`config.mk`:
```
export PLATFORM = asap7
export DESIGN_NAME = pipeline_frame_buffer
export DESIGN_NICKNAME = d
export VERILOG_FILES = /design/src/rtl/pipeline_pkg.sv /design/src/rtl/frame_slot.sv /design/src/rtl/pipeline_frame_buffer.sv
export SDC_FILE = /design/constraint.sdc
export NUM_CORES = 1
export LEC_CHECK = 0
export ABC_AREA = 0
export BUFFER_PORTS_ARGS = -buffer_cell BUFx2_ASAP7_75t_R
export CORE_UTILIZATION = 36
export CORNER = TC
export DETAILED_ROUTE_END_ITERATION = 8
export GPL_TIMING_DRIVEN = 0
export SLEW_MARGIN = 20
export SYNTH_ARGS = -nofsm -noshare
export SYNTH_HDL_FRONTEND = slang
export SYNTH_SLANG_ARGS = --single-unit
```
`constraint.sdc`:
```
# times in ps, capacitances in fF
create_clock -name clk -period 2040 [get_ports clk]
set_input_delay 204 -clock clk [delete_from_list [all_inputs] [get_ports clk]]
set_output_delay 204 -clock clk [all_outputs]
set_load 10 [all_outputs]
```
`src/rtl/pipeline_pkg.sv`:
```
// Shared decode/execute frame layout: field widths, bit offsets and loc extractors.
// The packed struct and the *_LSB offsets describe the same MSB->LSB layout.
package pipeline_pkg;

  localparam int DATA_W    = 32;
  localparam int REGADDR_W = 5;
  localparam int RSEL_W    = 3;

  localparam int WE_LSB     = 0;
  localparam int WSEL_LSB   = WE_LSB + 1;
  localparam int RSEL_LSB   = WSEL_LSB + REGADDR_W;
  localparam int SUB_LSB    = RSEL_LSB + RSEL_W;
  localparam int UNS_LSB    = SUB_LSB + 1;
  localparam int IMMSEL_LSB = UNS_LSB + 1;
  localparam int IMM_LSB    = IMMSEL_LSB + 1;
  localparam int BLOC_LSB   = IMM_LSB + DATA_W;
  localparam int BOP_LSB    = BLOC_LSB + REGADDR_W;
  localparam int ALOC_LSB   = BOP_LSB + DATA_W;
  localparam int AOP_LSB    = ALOC_LSB + REGADDR_W;
  localparam int FRAME_W    = AOP_LSB + DATA_W;

  typedef struct packed {
    logic [DATA_W-1:0]    aOperand;
    logic [REGADDR_W-1:0] aLoc;
    logic [DATA_W-1:0]    bOperand;
    logic [REGADDR_W-1:0] bLoc;
    logic [DATA_W-1:0]    immediateVal;
    logic                 immediateSelect;
    logic                 unsignedSelect;
    logic                 subtractEnable;
    logic [RSEL_W-1:0]    resultSelect;
    logic [REGADDR_W-1:0] writeSelect;
    logic                 writeEnable;
  } frame_t;

  function automatic logic [REGADDR_W-1:0] getALoc(input logic [FRAME_W-1:0] f);
    return f[ALOC_LSB +: REGADDR_W];
  endfunction

  function automatic logic [REGADDR_W-1:0] getBLoc(input logic [FRAME_W-1:0] f);
    return f[BLOC_LSB +: REGADDR_W];
  endfunction

endpackage

```
`src/rtl/frame_slot.sv`:
```
// One frame storage entry: loads a new frame and forwards writeback data into
// either operand whose source register matches; zero-cycle snoop on the load path.
module frame_slot
  import pipeline_pkg::*;
#(
  parameter int DATA_W    = pipeline_pkg::DATA_W,
  parameter int REGADDR_W = pipeline_pkg::REGADDR_W,
  parameter int RSEL_W    = pipeline_pkg::RSEL_W,
  localparam int FW       = 3*DATA_W + 3*REGADDR_W + RSEL_W + 4
) (
  input  logic                 clk,
  input  logic                 reset,
  input  logic                 load,
  input  logic [FW-1:0]        loadData,
  input  logic                 keep,
  input  logic                 wbValid,
  input  logic [REGADDR_W-1:0] wbAddr,
  input  logic [DATA_W-1:0]    wbData,
  output logic [FW-1:0]        frame
);

  localparam int BLOC = 4 + REGADDR_W + RSEL_W + DATA_W;
  localparam int BOP  = BLOC + REGADDR_W;
  localparam int ALOC = BOP + DATA_W;
  localparam int AOP  = ALOC + REGADDR_W;

  logic [FW-1:0] nextFrame;
  logic          snoopEn;

  // Only live contents are snooped; a slot leaving this cycle is bypassed downstream.
  assign snoopEn = (load || keep) && wbValid && (wbAddr != '0);

  always_comb begin
    nextFrame = frame;
    if (load) nextFrame = loadData;
    if (snoopEn && (nextFrame[ALOC +: REGADDR_W] == wbAddr)) nextFrame[AOP +: DATA_W] = wbData;
    if (snoopEn && (nextFrame[BLOC +: REGADDR_W] == wbAddr)) nextFrame[BOP +: DATA_W] = wbData;
  end

  always_ff @(posedge clk or posedge reset) begin
    if (reset) frame <= '0;
    else       frame <= nextFrame;
  end

endmodule

```
`src/rtl/pipeline_frame_buffer.sv`:
```
// Elastic DEPTH-entry decode->execute frame buffer with flush and writeback snoop.
// One cycle push-to-head latency; in_ready drops only when every slot is held.
module pipeline_frame_buffer
  import pipeline_pkg::*;
#(
  parameter int DATA_W    = pipeline_pkg::DATA_W,
  parameter int REGADDR_W = pipeline_pkg::REGADDR_W,
  parameter int RSEL_W    = pipeline_pkg::RSEL_W,
  parameter int DEPTH     = 2,
  localparam int FW       = 3*DATA_W + 3*REGADDR_W + RSEL_W + 4,
  localparam int PTR_W    = $clog2(DEPTH),
  localparam int CNT_W    = PTR_W + 1
) (
  input  logic                 clk,
  input  logic                 reset,
  input  logic                 in_valid,
  output logic                 in_ready,
  input  logic [FW-1:0]        frame_in,
  output logic                 out_valid,
  input  logic                 out_ready,
  output logic [FW-1:0]        frame_out,
  input  logic                 flush,
  input  logic                 wb_valid,
  input  logic [REGADDR_W-1:0] wb_addr,
  input  logic [DATA_W-1:0]    wb_data,
  output logic [CNT_W-1:0]     occupancy
);

  logic [PTR_W-1:0] wp, rp;
  logic [CNT_W-1:0] count;
  logic             push, pop;
  logic [DEPTH-1:0] slotLoad, slotKeep;
  logic [FW-1:0]    slotData [DEPTH];

  assign in_ready  = !reset && (count < CNT_W'(DEPTH));
  assign out_valid = (count != '0);
  assign occupancy = count;
  assign frame_out = slotData[rp];
  assign push      = in_valid && in_ready;
  assign pop       = out_valid && out_ready;

  always_ff @(posedge clk or posedge reset) begin
    if (reset) begin
      wp    <= '0;
      rp    <= '0;
      count <= '0;
    end else if (flush) begin
      wp    <= '0;
      rp    <= '0;
      count <= '0;
    end else begin
      wp    <= wp + PTR_W'(push);
      rp    <= rp + PTR_W'(pop);
      count <= count + CNT_W'(push) - CNT_W'(pop);
    end
  end

  for (genvar i = 0; i < DEPTH; i++) begin : gSlot
    logic [PTR_W-1:0] rel;
    // Slot i is held when its distance from the head is below the count.
    assign rel         = PTR_W'(i) - rp;
    assign slotLoad[i] = push && !flush && (wp == PTR_W'(i));
    assign slotKeep[i] = !flush && ({1'b0, rel} < count) && !(pop && (rp == PTR_W'(i)));

    frame_slot #(
      .DATA_W   (DATA_W),
      .REGADDR_W(REGADDR_W),
      .RSEL_W   (RSEL_W)
    ) uSlot (
      .clk     (clk),
      .reset   (reset),
      .load    (slotLoad[i]),
      .loadData(frame_in),
      .keep    (slotKeep[i]),
      .wbValid (wb_valid),
      .wbAddr  (wb_addr),
      .wbData  (wb_data),
      .frame   (slotData[i])
    );
  end

endmodule

```
==> results.py, run 1 <==
metrics = {
    "run_status": {
        "status": "finished clean",
    },
    "final_layout": {
        "area_growth_syn_to_layout_pct": 21.1,
        "final_core_occ_pct": 43.9,
        "finish.net_count": 2113,
        "drive_gt1_share_pct": 42.5,
        "antenna_cells_inserted": 0,
        "layoutNonFillerInstCount": 2137,
    },
    "critical_path": {
        "worstPathRequired_ps": 1836,
        "worstSetupEndpointType": "primary output",
        "critical_path.endpoint": "frame_out[89]",
        "ff2ff_path_depth": 10,
        "reg2reg_slack_ps": 1610,
        "crit_arrival_ps": 438,
        "regToRegStartpoint": "rp",
        "critPathMostFrequentCell": "BUFx2",
        "worst-path-max-fanout": 10,
        "critical_path.cell_chain": "BUFx2 -> INVx1 -> BUFx2 -> BUFx2 -> AOI21x1 -> BUFx2",
        "cp_num_cells": 6,
        "worst_setup_path_start_kind": "flop",
        "crit_path_start": "rp",
        "timing.critical_path.max_delay_family": "buffers and inverters",
        "cp_num_buf_inv": 5,
        "regToRegEndpoint": "gSlot[0].uSlot.frame[61]",
        "critPathMaxStageDelay_ps": 66,
        "timing_worst_setup_path_type": "reg -> out",
        "crit_slowest_cell": "INVx1",
    },
    "die": {
        "num_io_pins": 283,
        "initial_utilization_pct": 36.3,
        "die_h_um": 25.9,
        "die_area_um2": 671,
        "fp.coreArea_um2": 567,
        "std_cell_rows": 88,
        "chipWidth_um": 25.9,
    },
    "placement": {
        "detailedPlace.worstSlack_ps": 1456,
        "gpl.final_weighted_congestion": 0.586,
        "numPortBuffers": 277,
        "dp_hpwl_um": 4580,
        "place_inst": 2110,
    },
    "drt": {
        "m3WireLength_um": 2880,
        "totalWireLength_um": 6250,
        "total_iterations_of_the_first_detailed_routing_run": 5,
        "vias_after_detailed_routing": 16645,
        "drt.antenna.violating_nets": 0,
        "routed_via_density": 7.79,
        "route.layer.m2.wl_um": 2380,
        "drt-initial-drc-count": 372,
        "drc": 0,
        "wl_m4_um": 639,
        "routedWlPerCell_um": 2.93,
    },
    "timing": {
        "clock_skew_ps": 8.39,
        "final.setup.tns_ps": 0,
        "setup-violations-final": 0,
        "final_worst_path_cycle_share_pct": 31.5,
        "timing.final.crit_period_ps": 642,
        "tightestPinTransition_ps": 187,
        "highest_achievable_clock_rate_mhz": 1560,
        "worst_slew_margin_rel_pct": 41.4,
        "report.final.hold_viol_count": 0,
        "timing_max_transition_violations_final": 0,
        "postLayoutSetupSlackWorst_ps": 1398,
        "grt_setup_unrepaired": "no",
    },
    "cts": {
        "cts-hold-fix-buffers": 0,
        "cts_setup_buffers": 0,
        "cts_buffers": 16,
        "clkSlewWorstSetupHoldPaths_ps": 15,
        "cts-htree-levels": 1,
        "cts_repair_resize_count": 0,
        "cts_tree": "done",
        "number_of_clock_sinks": 240,
        "insertion_delay_ps": 87,
        "clockBufferDepth": 3,
        "clock_tree.root_cell": "BUFx8",
    },
    "synth": {
        "synth.area.top_cells": "DFFASRHQNx1, OA21x2, AOI21x1",
        "synth_top_cell_area_share_pct": 44.2,
        "synthCells": 1415,
        "syn_area_um2": 206,
        "ys_warn_count": 1,
        "postSynthAreaPerCell_um2": 0.145,
        "postSynthRegisterBits": 240,
        "synth_seq_area_share_pct": 44.2,
        "synth.lib_cells_used.distinct": 35,
        "synth_top_area_cell": "DFFASRHQNx1",
    },
    "power": {
        "total_leakage_power_uw": 0.175,
        "pwr_density_cell_nw_per_um2": 2510,
        "vdd_drop_max_uv": 708,
    },
    "grt": {
        "grt_max_degree": 78,
        "number_of_global_route_vias_before_repair": 15373,
        "final_global_route_overflow_total": 0,
        "grt_util_all_layers_pct": 10.9,
        "grt_first_pass_wirelength_um": 9080,
    },
    "job": {
        "cap_violations": 0,
    },
    "worst_hold_path": {
        "hold_path.class": "reg -> reg",
    },
}
[synth_stat cells, drive strengths merged]
library cell and count:
DFFASRHQN 240, OA21 234, AND2 133, NOR2 133, BUF 129, AOI21 121
AO21 109, NAND2 108, AO221 64, OR4 41, INV 27, AND3 26
OR2 12, OA211 8, OR3 6, NOR3 5, OAI21 5, AND5 2
AO32 2, AOI22 2, OR5 2, XNOR2 2, OA221 1, OA22 1
OAI22 1, TIEHI 1
[cell usage in the layout, fill, tap and decap left out, types with 2 or more instances in the layout]
cell and instances:
NAND2x2 3, BUFx8 4, INVx3 4, AO221x1 64, OR4x1 41, AO32x1 2, DFFASRHQNx1 240, BUFx4f 6
AND2x2 133, OR5x1 2, XNOR2x2 2, NAND2x1 105, OAI21x1 5, AO21x1 109, NOR3x1 4, OA211x2 8
TIEHIx1 240, INVx1 25, OR2x2 12, BUFx6f 12, BUFx24 3, AOI22x1 2, OA21x2 234, AND3x1 26
OR3x1 6, BUFx3 8, AOI21x1 121, NOR2x1 133, BUFx12f 3, BUFx16f 14, BUFx2 380
[power by group]
| group | leakage, uW | switching [uW] | internal [uW] |
|---|---|---|---|
| Combinational | 0.122 | 154 | 130 |
| Sequential | 0.0437 | 36.8 | 194 |
| Clock | 0.00911 | 52.8 | 58.4 |
| Total | 0.175 | 244 | 383 |
[cell type report]
cell class              instances  area [um2]
tie cells                     240        10.5
repair buffers                280        21.5
fillers                      2893         318
flip-flops and latches        240        91.0
well taps                     176        5.13
clock inverters                 5       0.642
multi-input cells            1018         102
clock buffers                  22        5.61
plain buffers                 129        11.2
inverters                      27        1.36
[state kept, by name, indices dropped and copies added, names as in the netlist]
name	count
gSlot.uSlot.frame	236
occupancy	2
wp	1
rp	1
[cells by family (layout without fill, tap and decap cells)]
family          after synthesis  in the layout  share of synthesized area [%]
xor+xnor                      2              2                          0.156
other cells                   1            240                         0.0213
compound gates              548            548                           28.9
buf+inv                     156            463                           6.07
flops                       240            240                           44.2
simple gates                468            468                           20.7
[stage by stage]
step | power (uW) | instance area (um2) | hold WS [ps]
2_1_floorplan | 470 | 216 | 60.6
3_3_place_gp | 516 | 242 | 63.7
3_5_place_dp | 517 | 243 | 66.2
4_1_cts | 629 | 249 | 65.6
5_1_grt | 645 | 249 | 66.9
6_report | 626 | 249 | 67.1
[how the worst min path moves through the flow]
| stage | to | depth (start not counted) | start | slack (ps) |
|---|---|---|---|---|
| floorplan | gSlot[1].uSlot.frame[84] | 1 | gSlot[1].uSlot.frame[84] | 61 |
| global placement | gSlot[1].uSlot.frame[84] | 1 | gSlot[1].uSlot.frame[84] | 64 |
| detailed placement | gSlot[1].uSlot.frame[84] | 1 | gSlot[1].uSlot.frame[84] | 66 |
| CTS | gSlot[1].uSlot.frame[84] | 1 | gSlot[1].uSlot.frame[84] | 66 |
| global route | gSlot[1].uSlot.frame[84] | 1 | gSlot[1].uSlot.frame[84] | 67 |
| finish | gSlot[1].uSlot.frame[84] | 1 | gSlot[1].uSlot.frame[84] | 67 |
[metal layers]
metal | vias up | part of all wire [%] | global-route usage [%]
M1 | 5753 | - | -
M2 | 9456 | 38 | 25.8
M3 | 1203 | 46 | 21.2
M4 | 229 | 10 | 2.84
M5 | 4 | 5.6 | 3.77
M6 | 0 | 0 | 0
M7 | - | 0 | 0
No activity file was read; power rests on OpenSTA's default activity.
==> inputs of run 2 (changes only) <==
==> constraint.sdc (replaced) <==
# times in ps, capacitances in fF
create_clock -name clk -period 662 [get_ports clk]
set_input_delay 66.2 -clock clk [delete_from_list [all_inputs] [get_ports clk]]
set_output_delay 66.2 -clock clk [all_outputs]
set_load 10 [all_outputs]
==> run 2 against run 1 <==
Compared with the run above:
- first-iteration DRC count down 3.2%
- die area unchanged
- critical path depth unchanged
- hold slack worse by 62 ps
- sequential power rose to 3.1 times the previous value
==> results.py, run 2 (synthesis gave the netlist of run 1 again) <==
metrics = {
    "cts": {
        "cts_tree": "done",
        "cts_setup_buffers": 0,
        "clock_tree.root_cell": "BUFx8",
        "cts-htree-levels": 1,
        "cts-hold-fix-buffers": 6,
        "cts_buffers": 16,
        "clockBufferDepth": 3,
        "clkSlewWorstSetupHoldPaths_ps": 16,
        "cts_repair_resize_count": 0,
        "insertion_delay_ps": 86,
        "number_of_clock_sinks": 240,
    },
    "power": {
        "vdd_drop_max_uv": 2060,
        "p_seq_share_pct": 36.8,
        "comb_power_share_pct": 45.4,
        "clockPowerShare_pct": 17.8,
        "sw_frac_of_total_pct": 38.8,
        "net-switching-power_uw": 750,
        "total_leakage_power_uw": 0.176,
        "pwr_density_cell_nw_per_um2": 7730,
        "power_report.internal_total_uw": 1180,
    },
    "drt": {
        "total_iterations_of_the_first_detailed_routing_run": 4,
        "routedWlPerCell_um": 2.90,
        "drt-initial-drc-count": 360,
        "drt.antenna.violating_nets": 0,
        "routed_via_density": 7.67,
        "drc": 0,
        "totalWireLength_um": 6230,
        "vias_after_detailed_routing": 16499,
    },
    "die": {
        "die_h_um": 25.9,
        "die_area_um2": 671,
        "std_cell_rows": 88,
        "chipWidth_um": 25.9,
        "fp.coreArea_um2": 567,
        "num_io_pins": 283,
        "initial_utilization_pct": 36.3,
    },
    "final_layout": {
        "drive_gt1_share_pct": 42.9,
        "max_flop_register": "gSlot.uSlot.frame",
        "finish.net_count": 2128,
        "antenna_cells_inserted": 0,
        "final_core_occ_pct": 44.1,
        "final-seq-area_um2": 91.0,
        "layout.cells.most_common_list": "BUFx2, DFFASRHQNx1, TIEHIx1",
        "layout_commonest_cell": "BUFx2",
        "nFillCells": 2974,
        "layoutNonFillerInstCount": 2151,
        "area_growth_syn_to_layout_pct": 21.6,
        "largest_register_ffs": 236,
        "multi_input_area_um2": 102,
    },
    "critical_path": {
        "critical_path.cell_chain": "BUFx2 -> INVx1 -> BUFx2 -> BUFx2 -> AOI21x1 -> BUFx2",
        "worst_setup_path_start_kind": "flop",
        "critPathMostFrequentCell": "BUFx2",
        "worstPathRequired_ps": 596,
        "critPathMaxStageDelay_ps": 70,
        "timing.critical_path.max_delay_family": "buffers and inverters",
        "cp_num_buf_inv": 5,
        "crit_slowest_cell": "INVx1",
        "worstSetupEndpointType": "primary output",
        "worst-path-max-fanout": 10,
        "timing_worst_setup_path_type": "reg -> out",
        "crit_arrival_ps": 439,
    },
    "grt": {
        "grt_util_all_layers_pct": 10.9,
        "final_global_route_overflow_total": 0,
        "number_of_global_route_vias_before_repair": 15264,
        "grt_first_pass_wirelength_um": 9130,
        "grt_max_degree": 82,
    },
    "timing": {
        "setup-violations-final": 0,
        "worst_slew_margin_rel_pct": 40.7,
        "tightestPinTransition_ps": 190,
        "final.setup.tns_ps": 0,
        "timing.final.crit_period_ps": 505,
        "clock_skew_ps": 7.65,
        "grt_setup_unrepaired": "no",
        "highest_achievable_clock_rate_mhz": 1980,
        "report.final.hold_viol_count": 0,
        "final_worst_path_cycle_share_pct": 76.2,
        "fin_worst_hold_slack_ps": 4.60,
        "timing_max_transition_violations_final": 0,
    },
    "placement": {
        "dp_hpwl_um": 4580,
        "gpl.final_weighted_congestion": 0.621,
        "place_inst": 2110,
        "numPortBuffers": 277,
    },
    "worst_hold_path": {
        "hold_path.class": "in -> reg",
    },
    "job": {
        "cap_violations": 0,
    },
    "run_status": {
        "status": "finished clean",
    },
}
==> run 2: cell count changes in the layout (fill, tap and decap cells not counted) <==
cell / before / now
BUFx2: 380 / 394
BUFx10: 1 / 2
CKINVDCx6p67: 1 / 0
INVx11: 0 / 1
INVx3: 4 / 3
INVx4: 0 / 1
INVx8: 1 / 0
==> run 2: path summary, 6_finish.rpt <==
path,startpoint,endpoint,slack [ps],cells past startpoint
min in group asynchronous,reset,wp,17,3
worst min register to register,gSlot[1].uSlot.frame[84],gSlot[1].uSlot.frame[84],64,1
worst max-delay path,rp,frame_out[89],157,6
worst min-delay path,frame_in[2],gSlot[1].uSlot.frame[2],5,2
worst max register to register,rp,gSlot[0].uSlot.frame[67],228,10
max in group asynchronous,reset,gSlot[1].uSlot.frame[96],492,5
==> run 2: metal layers <==
metal / global-route usage (%) / vias to the layer above / wire, um
M3: 21.0 / 1149 / 2900
M4: 2.86 / 236 / 611
M5: 3.90 / 6 / 342
M6: 0 / 0 / 0
M2: 26.0 / 9326 / 2380
M7: 0 / - / 0
M1: - / 5782 / -
==> run 2: layout make-up <==
type | instances | area share (%)
well taps | 176 | 2.05
clock inverters | 4 | 0.122
inverters | 27 | 0.560
repair buffers | 295 | 9.03
plain buffers | 129 | 4.49
flip-flops and latches | 240 | 36.4
multi-input cells | 1018 | 40.9
tie cells | 240 | 4.20
clock buffers | 22 | 2.30
==> run 2: through the flow <==
step                worst slack [ps]  total power [uW]  instance area (um2)
detailed placement               213              1590                  243
CTS                              148              1940                  249
global route                     137              1990                  250
floorplan                       55.3              1450                  216
finish                           157              1930                  250
global placement               -80.8              1590                  242
==> run 2: power by group through the flow <==
stage | sequential [uW] | combinational, uW | clock (uW)
final | 712 | 878 | 344
after global routing | 721 | 910 | 361
after CTS | 712 | 878 | 348
after detailed placement | 720 | 874 | 0
after global placement | 721 | 867 | 0
after floorplan | 710 | 737 | 0
==> inputs of run 3 (changes only) <==
--- a/config.mk
+++ b/config.mk
@@ -5,7 +5,7 @@
 export SDC_FILE = /design/constraint.sdc
 export NUM_CORES = 1
 export LEC_CHECK = 0
-export ABC_AREA = 0
+export ABC_AREA = 1
 export BUFFER_PORTS_ARGS = -buffer_cell BUFx2_ASAP7_75t_R
 export CORE_UTILIZATION = 36
 export CORNER = TC
==> constraint.sdc (replaced) <==
# times in ps, capacitances in fF
create_clock -name clk -period 420 [get_ports clk]
set_input_delay 42 -clock clk [delete_from_list [all_inputs] [get_ports clk]]
set_output_delay 42 -clock clk [all_outputs]
set_load 10 [all_outputs]
==> run 3 against run 2 <==
Compared with the run above:
- die area is 22% higher
- setup slack worse by 150 ps
- clock power is 57% higher
- non-clock buffer count is 181 higher
- sequential power is 33% higher
- via count is 22% higher
- flip-flop and latch count stayed put
- critical endpoint is now gSlot[1].uSlot.frame[77]
- largest power group unchanged
==> results.py, run 3 <==
metrics = {
    "die": {
        "fp.coreArea_um2": 702,
        "chipWidth_um": 28.6,
        "die_h_um": 28.6,
        "die_area_um2": 816,
        "std_cell_rows": 98,
        "initial_utilization_pct": 36.2,
        "num_io_pins": 283,
    },
    "synth": {
        "synth_simple_gate_area_share_pct": 38.2,
        "synth_comb_area_leader": "simple AND/OR/NAND/NOR gates",
        "postSynthRegisterBits": 240,
        "leading_cell_types_by_count_after_synthesis": "NAND2x1, DFFASRHQNx1, INVx1",
        "synthCells": 1994,
        "synth_ff_type": "DFFASRHQNx1",
        "synth_top_cell_area_share_pct": 35.8,
        "synth_async_sr_flop_share_pct": 100,
        "syn_area_um2": 254,
        "yosys.cell_count.top_type": "NAND2x1",
        "postSynthAreaPerCell_um2": 0.127,
        "synth_compound_area_share_pct": 17.9,
        "synth_seq_area_share_pct": 35.8,
        "synthAdderAreaFrac_pct": 0,
        "ys_warn_count": 1,
        "synth_top_area_cell": "DFFASRHQNx1",
        "synth.area.top_cells": "DFFASRHQNx1, NAND2x1, NAND3x1",
        "synth.lib_cells_used.distinct": 28,
        "xor_xnor_share_of_the_synthesized_area_pct": 0.0631,
    },
    "drt": {
        "drc": 0,
        "routedWlPerCell_um": 2.43,
        "routed_via_density": 6.74,
        "drt-initial-drc-count": 299,
        "top_layer_used": "M5",
        "totalWireLength_um": 7240,
        "total_iterations_of_the_first_detailed_routing_run": 4,
        "vias_after_detailed_routing": 20066,
        "drt.antenna.violating_nets": 0,
        "wl_m4_um": 613,
        "route.layer.m2.wl_um": 2730,
        "m3WireLength_um": 3510,
    },
    "final_layout": {
        "area_growth_syn_to_layout_pct": 24.4,
        "layout_commonest_cell": "NAND2x1",
        "antenna_cells_inserted": 0,
        "final_core_occ_pct": 45.1,
        "max_flop_register": "gSlot.uSlot.frame",
        "drive_gt1_share_pct": 25.9,
        "layout.cells.most_common_list": "NAND2x1, BUFx2, DFFASRHQNx1, TIEHIx1, INVx1",
        "finish.net_count": 2883,
        "largest_register_ffs": 236,
    },
    "timing": {
        "tightestPinTransition_ps": 188,
        "final_worst_path_cycle_share_pct": 98.2,
        "grt_setup_unrepaired": "yes",
        "highest_achievable_clock_rate_mhz": 2420,
        "timing_max_transition_violations_final": 0,
        "fin_worst_hold_slack_ps": 2.03,
        "timing.final.crit_period_ps": 412,
        "clock_skew_ps": 10.1,
        "report.final.hold_viol_count": 0,
        "postLayoutSetupSlackWorst_ps": 7.62,
        "setup-violations-final": 0,
        "worst_slew_margin_rel_pct": 41.4,
        "final.setup.tns_ps": 0,
    },
    "critical_path": {
        "regToRegStartpoint": "wp",
        "critical_path.cell_chain": "BUFx3 -> NOR2x2 -> INVx2 -> BUFx6f -> NOR3x1 -> OAI21x1 -> NAND2x1 -> NAND2x1 -> NOR2x2 -> AOI21x1 -> BUFx6f -> BUFx6f -> NAND2x1 -> NAND2x1",
        "crit_slowest_cell": "DFFASRHQNx1",
        "crit_arrival_ps": 476,
        "timing.critical_path.max_delay_family": "simple AND/OR/NAND/NOR gates",
        "regToRegEndpoint": "gSlot[1].uSlot.frame[77]",
        "cp_num_buf_inv": 5,
        "worst_setup_path_start_kind": "flop",
        "ff2ff_path_depth": 14,
        "worstPathRequired_ps": 484,
        "reg2reg_slack_ps": 8,
        "worstSetupEndpointType": "flop",
        "critPathMaxStageDelay_ps": 68,
        "worst-path-max-fanout": 10,
        "timing_worst_setup_path_type": "reg -> reg",
        "critPathMostFrequentCell": "NAND2x1",
    },
    "placement": {
        "dp_hpwl_um": 5300,
        "numPortBuffers": 276,
        "detailedPlace.worstSlack_ps": -59.5,
        "gpl.final_weighted_congestion": 0.590,
    },
    "cts": {
        "number_of_clock_sinks": 240,
        "insertion_delay_ps": 88,
        "clkSlewWorstSetupHoldPaths_ps": 16,
        "clock_tree.root_cell": "BUFx8",
        "cts-htree-levels": 1,
        "cts_buffers": 16,
        "cts_tree": "done",
        "clockBufferDepth": 3,
    },
    "power": {
        "total_power_uw": 2850,
        "total_leakage_power_uw": 0.228,
        "vdd_drop_max_uv": 3480,
        "pwr_density_cell_nw_per_um2": 9020,
    },
    "grt": {
        "final_global_route_overflow_total": 0,
        "grt_first_pass_wirelength_um": 10800,
        "grt_util_all_layers_pct": 10.5,
        "grt_max_degree": 102,
        "number_of_global_route_vias_before_repair": 18749,
    },
    "run_status": {
        "status": "finished clean",
    },
    "worst_hold_path": {
        "hold_path.class": "in -> reg",
        "min_to": "gSlot[0].uSlot.frame[52]",
        "hold_crit_start": "frame_in[52]",
        "worstHoldPathCells": 5,
    },
    "job": {
        "cap_violations": 0,
    },
}
[run 3: cell type report]
type,count,area (um2)
fillers,3716,385
multi-input cells,1407,143
flip-flops and latches,240,91.0
repair buffers,470,35.8
plain buffers,135,12.6
tie cells,240,10.5
inverters,212,9.75
well taps,246,7.17
clock buffers,19,5.39
clock inverters,6,0.496
[run 3: worst max-delay path by stage]
stage | startpoint | end | slack [ps] | cells after the start
after floorplan | reset | gSlot[1].uSlot.frame[100] | 3 | 12
after global placement | reset | gSlot[1].uSlot.frame[53] | -119 | 14
after detailed placement | reset | gSlot[1].uSlot.frame[53] | -60 | 14
after CTS | occupancy[1] | gSlot[0].uSlot.frame[104] | -0.4 | 13
after global routing | wp | gSlot[1].uSlot.frame[52] | -2 | 14
final | wp | gSlot[1].uSlot.frame[77] | 8 | 14
[run 3: through the flow]
stage | std cells | area [um2]
after global routing | 2975 | 316
final | 2975 | 316
after global placement | 2755 | 292
after floorplan | 2233 | 265
after CTS | 2959 | 313
after detailed placement | 2757 | 293
[run 3: tightest hold or removal path, delay by kind of cell]
family	cells	cell delay, ps
buffers and inverters	1	19
AO/OA/AOI/OAI	1	9
AND/OR/NAND/NOR	3	33
[run 3: cell families after synthesis]
family / after synthesis
simple gates: 974
compound gates: 430
buf+inv: 348
flops: 240
xor+xnor: 1
other cells: 1
[run 3: metal layers]
layer	track usage (%)	up-vias
M1	-	7450
M2	24.7	11206
M3	21.0	1153
M4	1.93	257
M5	3.50	0
M6	0	0
M7	0	-
[run 3: repair_timing]
action                                  4_1_cts  5_1_grt
endpoints found under the hold margin       269        1
cloned                                        2        2
setup buffers                                17       13
pin swaps                                     8        6
gates resized for setup                      26       58
hold buffers                                159        1
endpoints found under the setup margin      187      178
[run 3: where the power goes]
| group | switching, uW | internal, uW |
|---|---|---|
| combinational | 903 | 461 |
| sequential | 122 | 828 |
| clock | 262 | 277 |
| total | 1290 | 1570 |
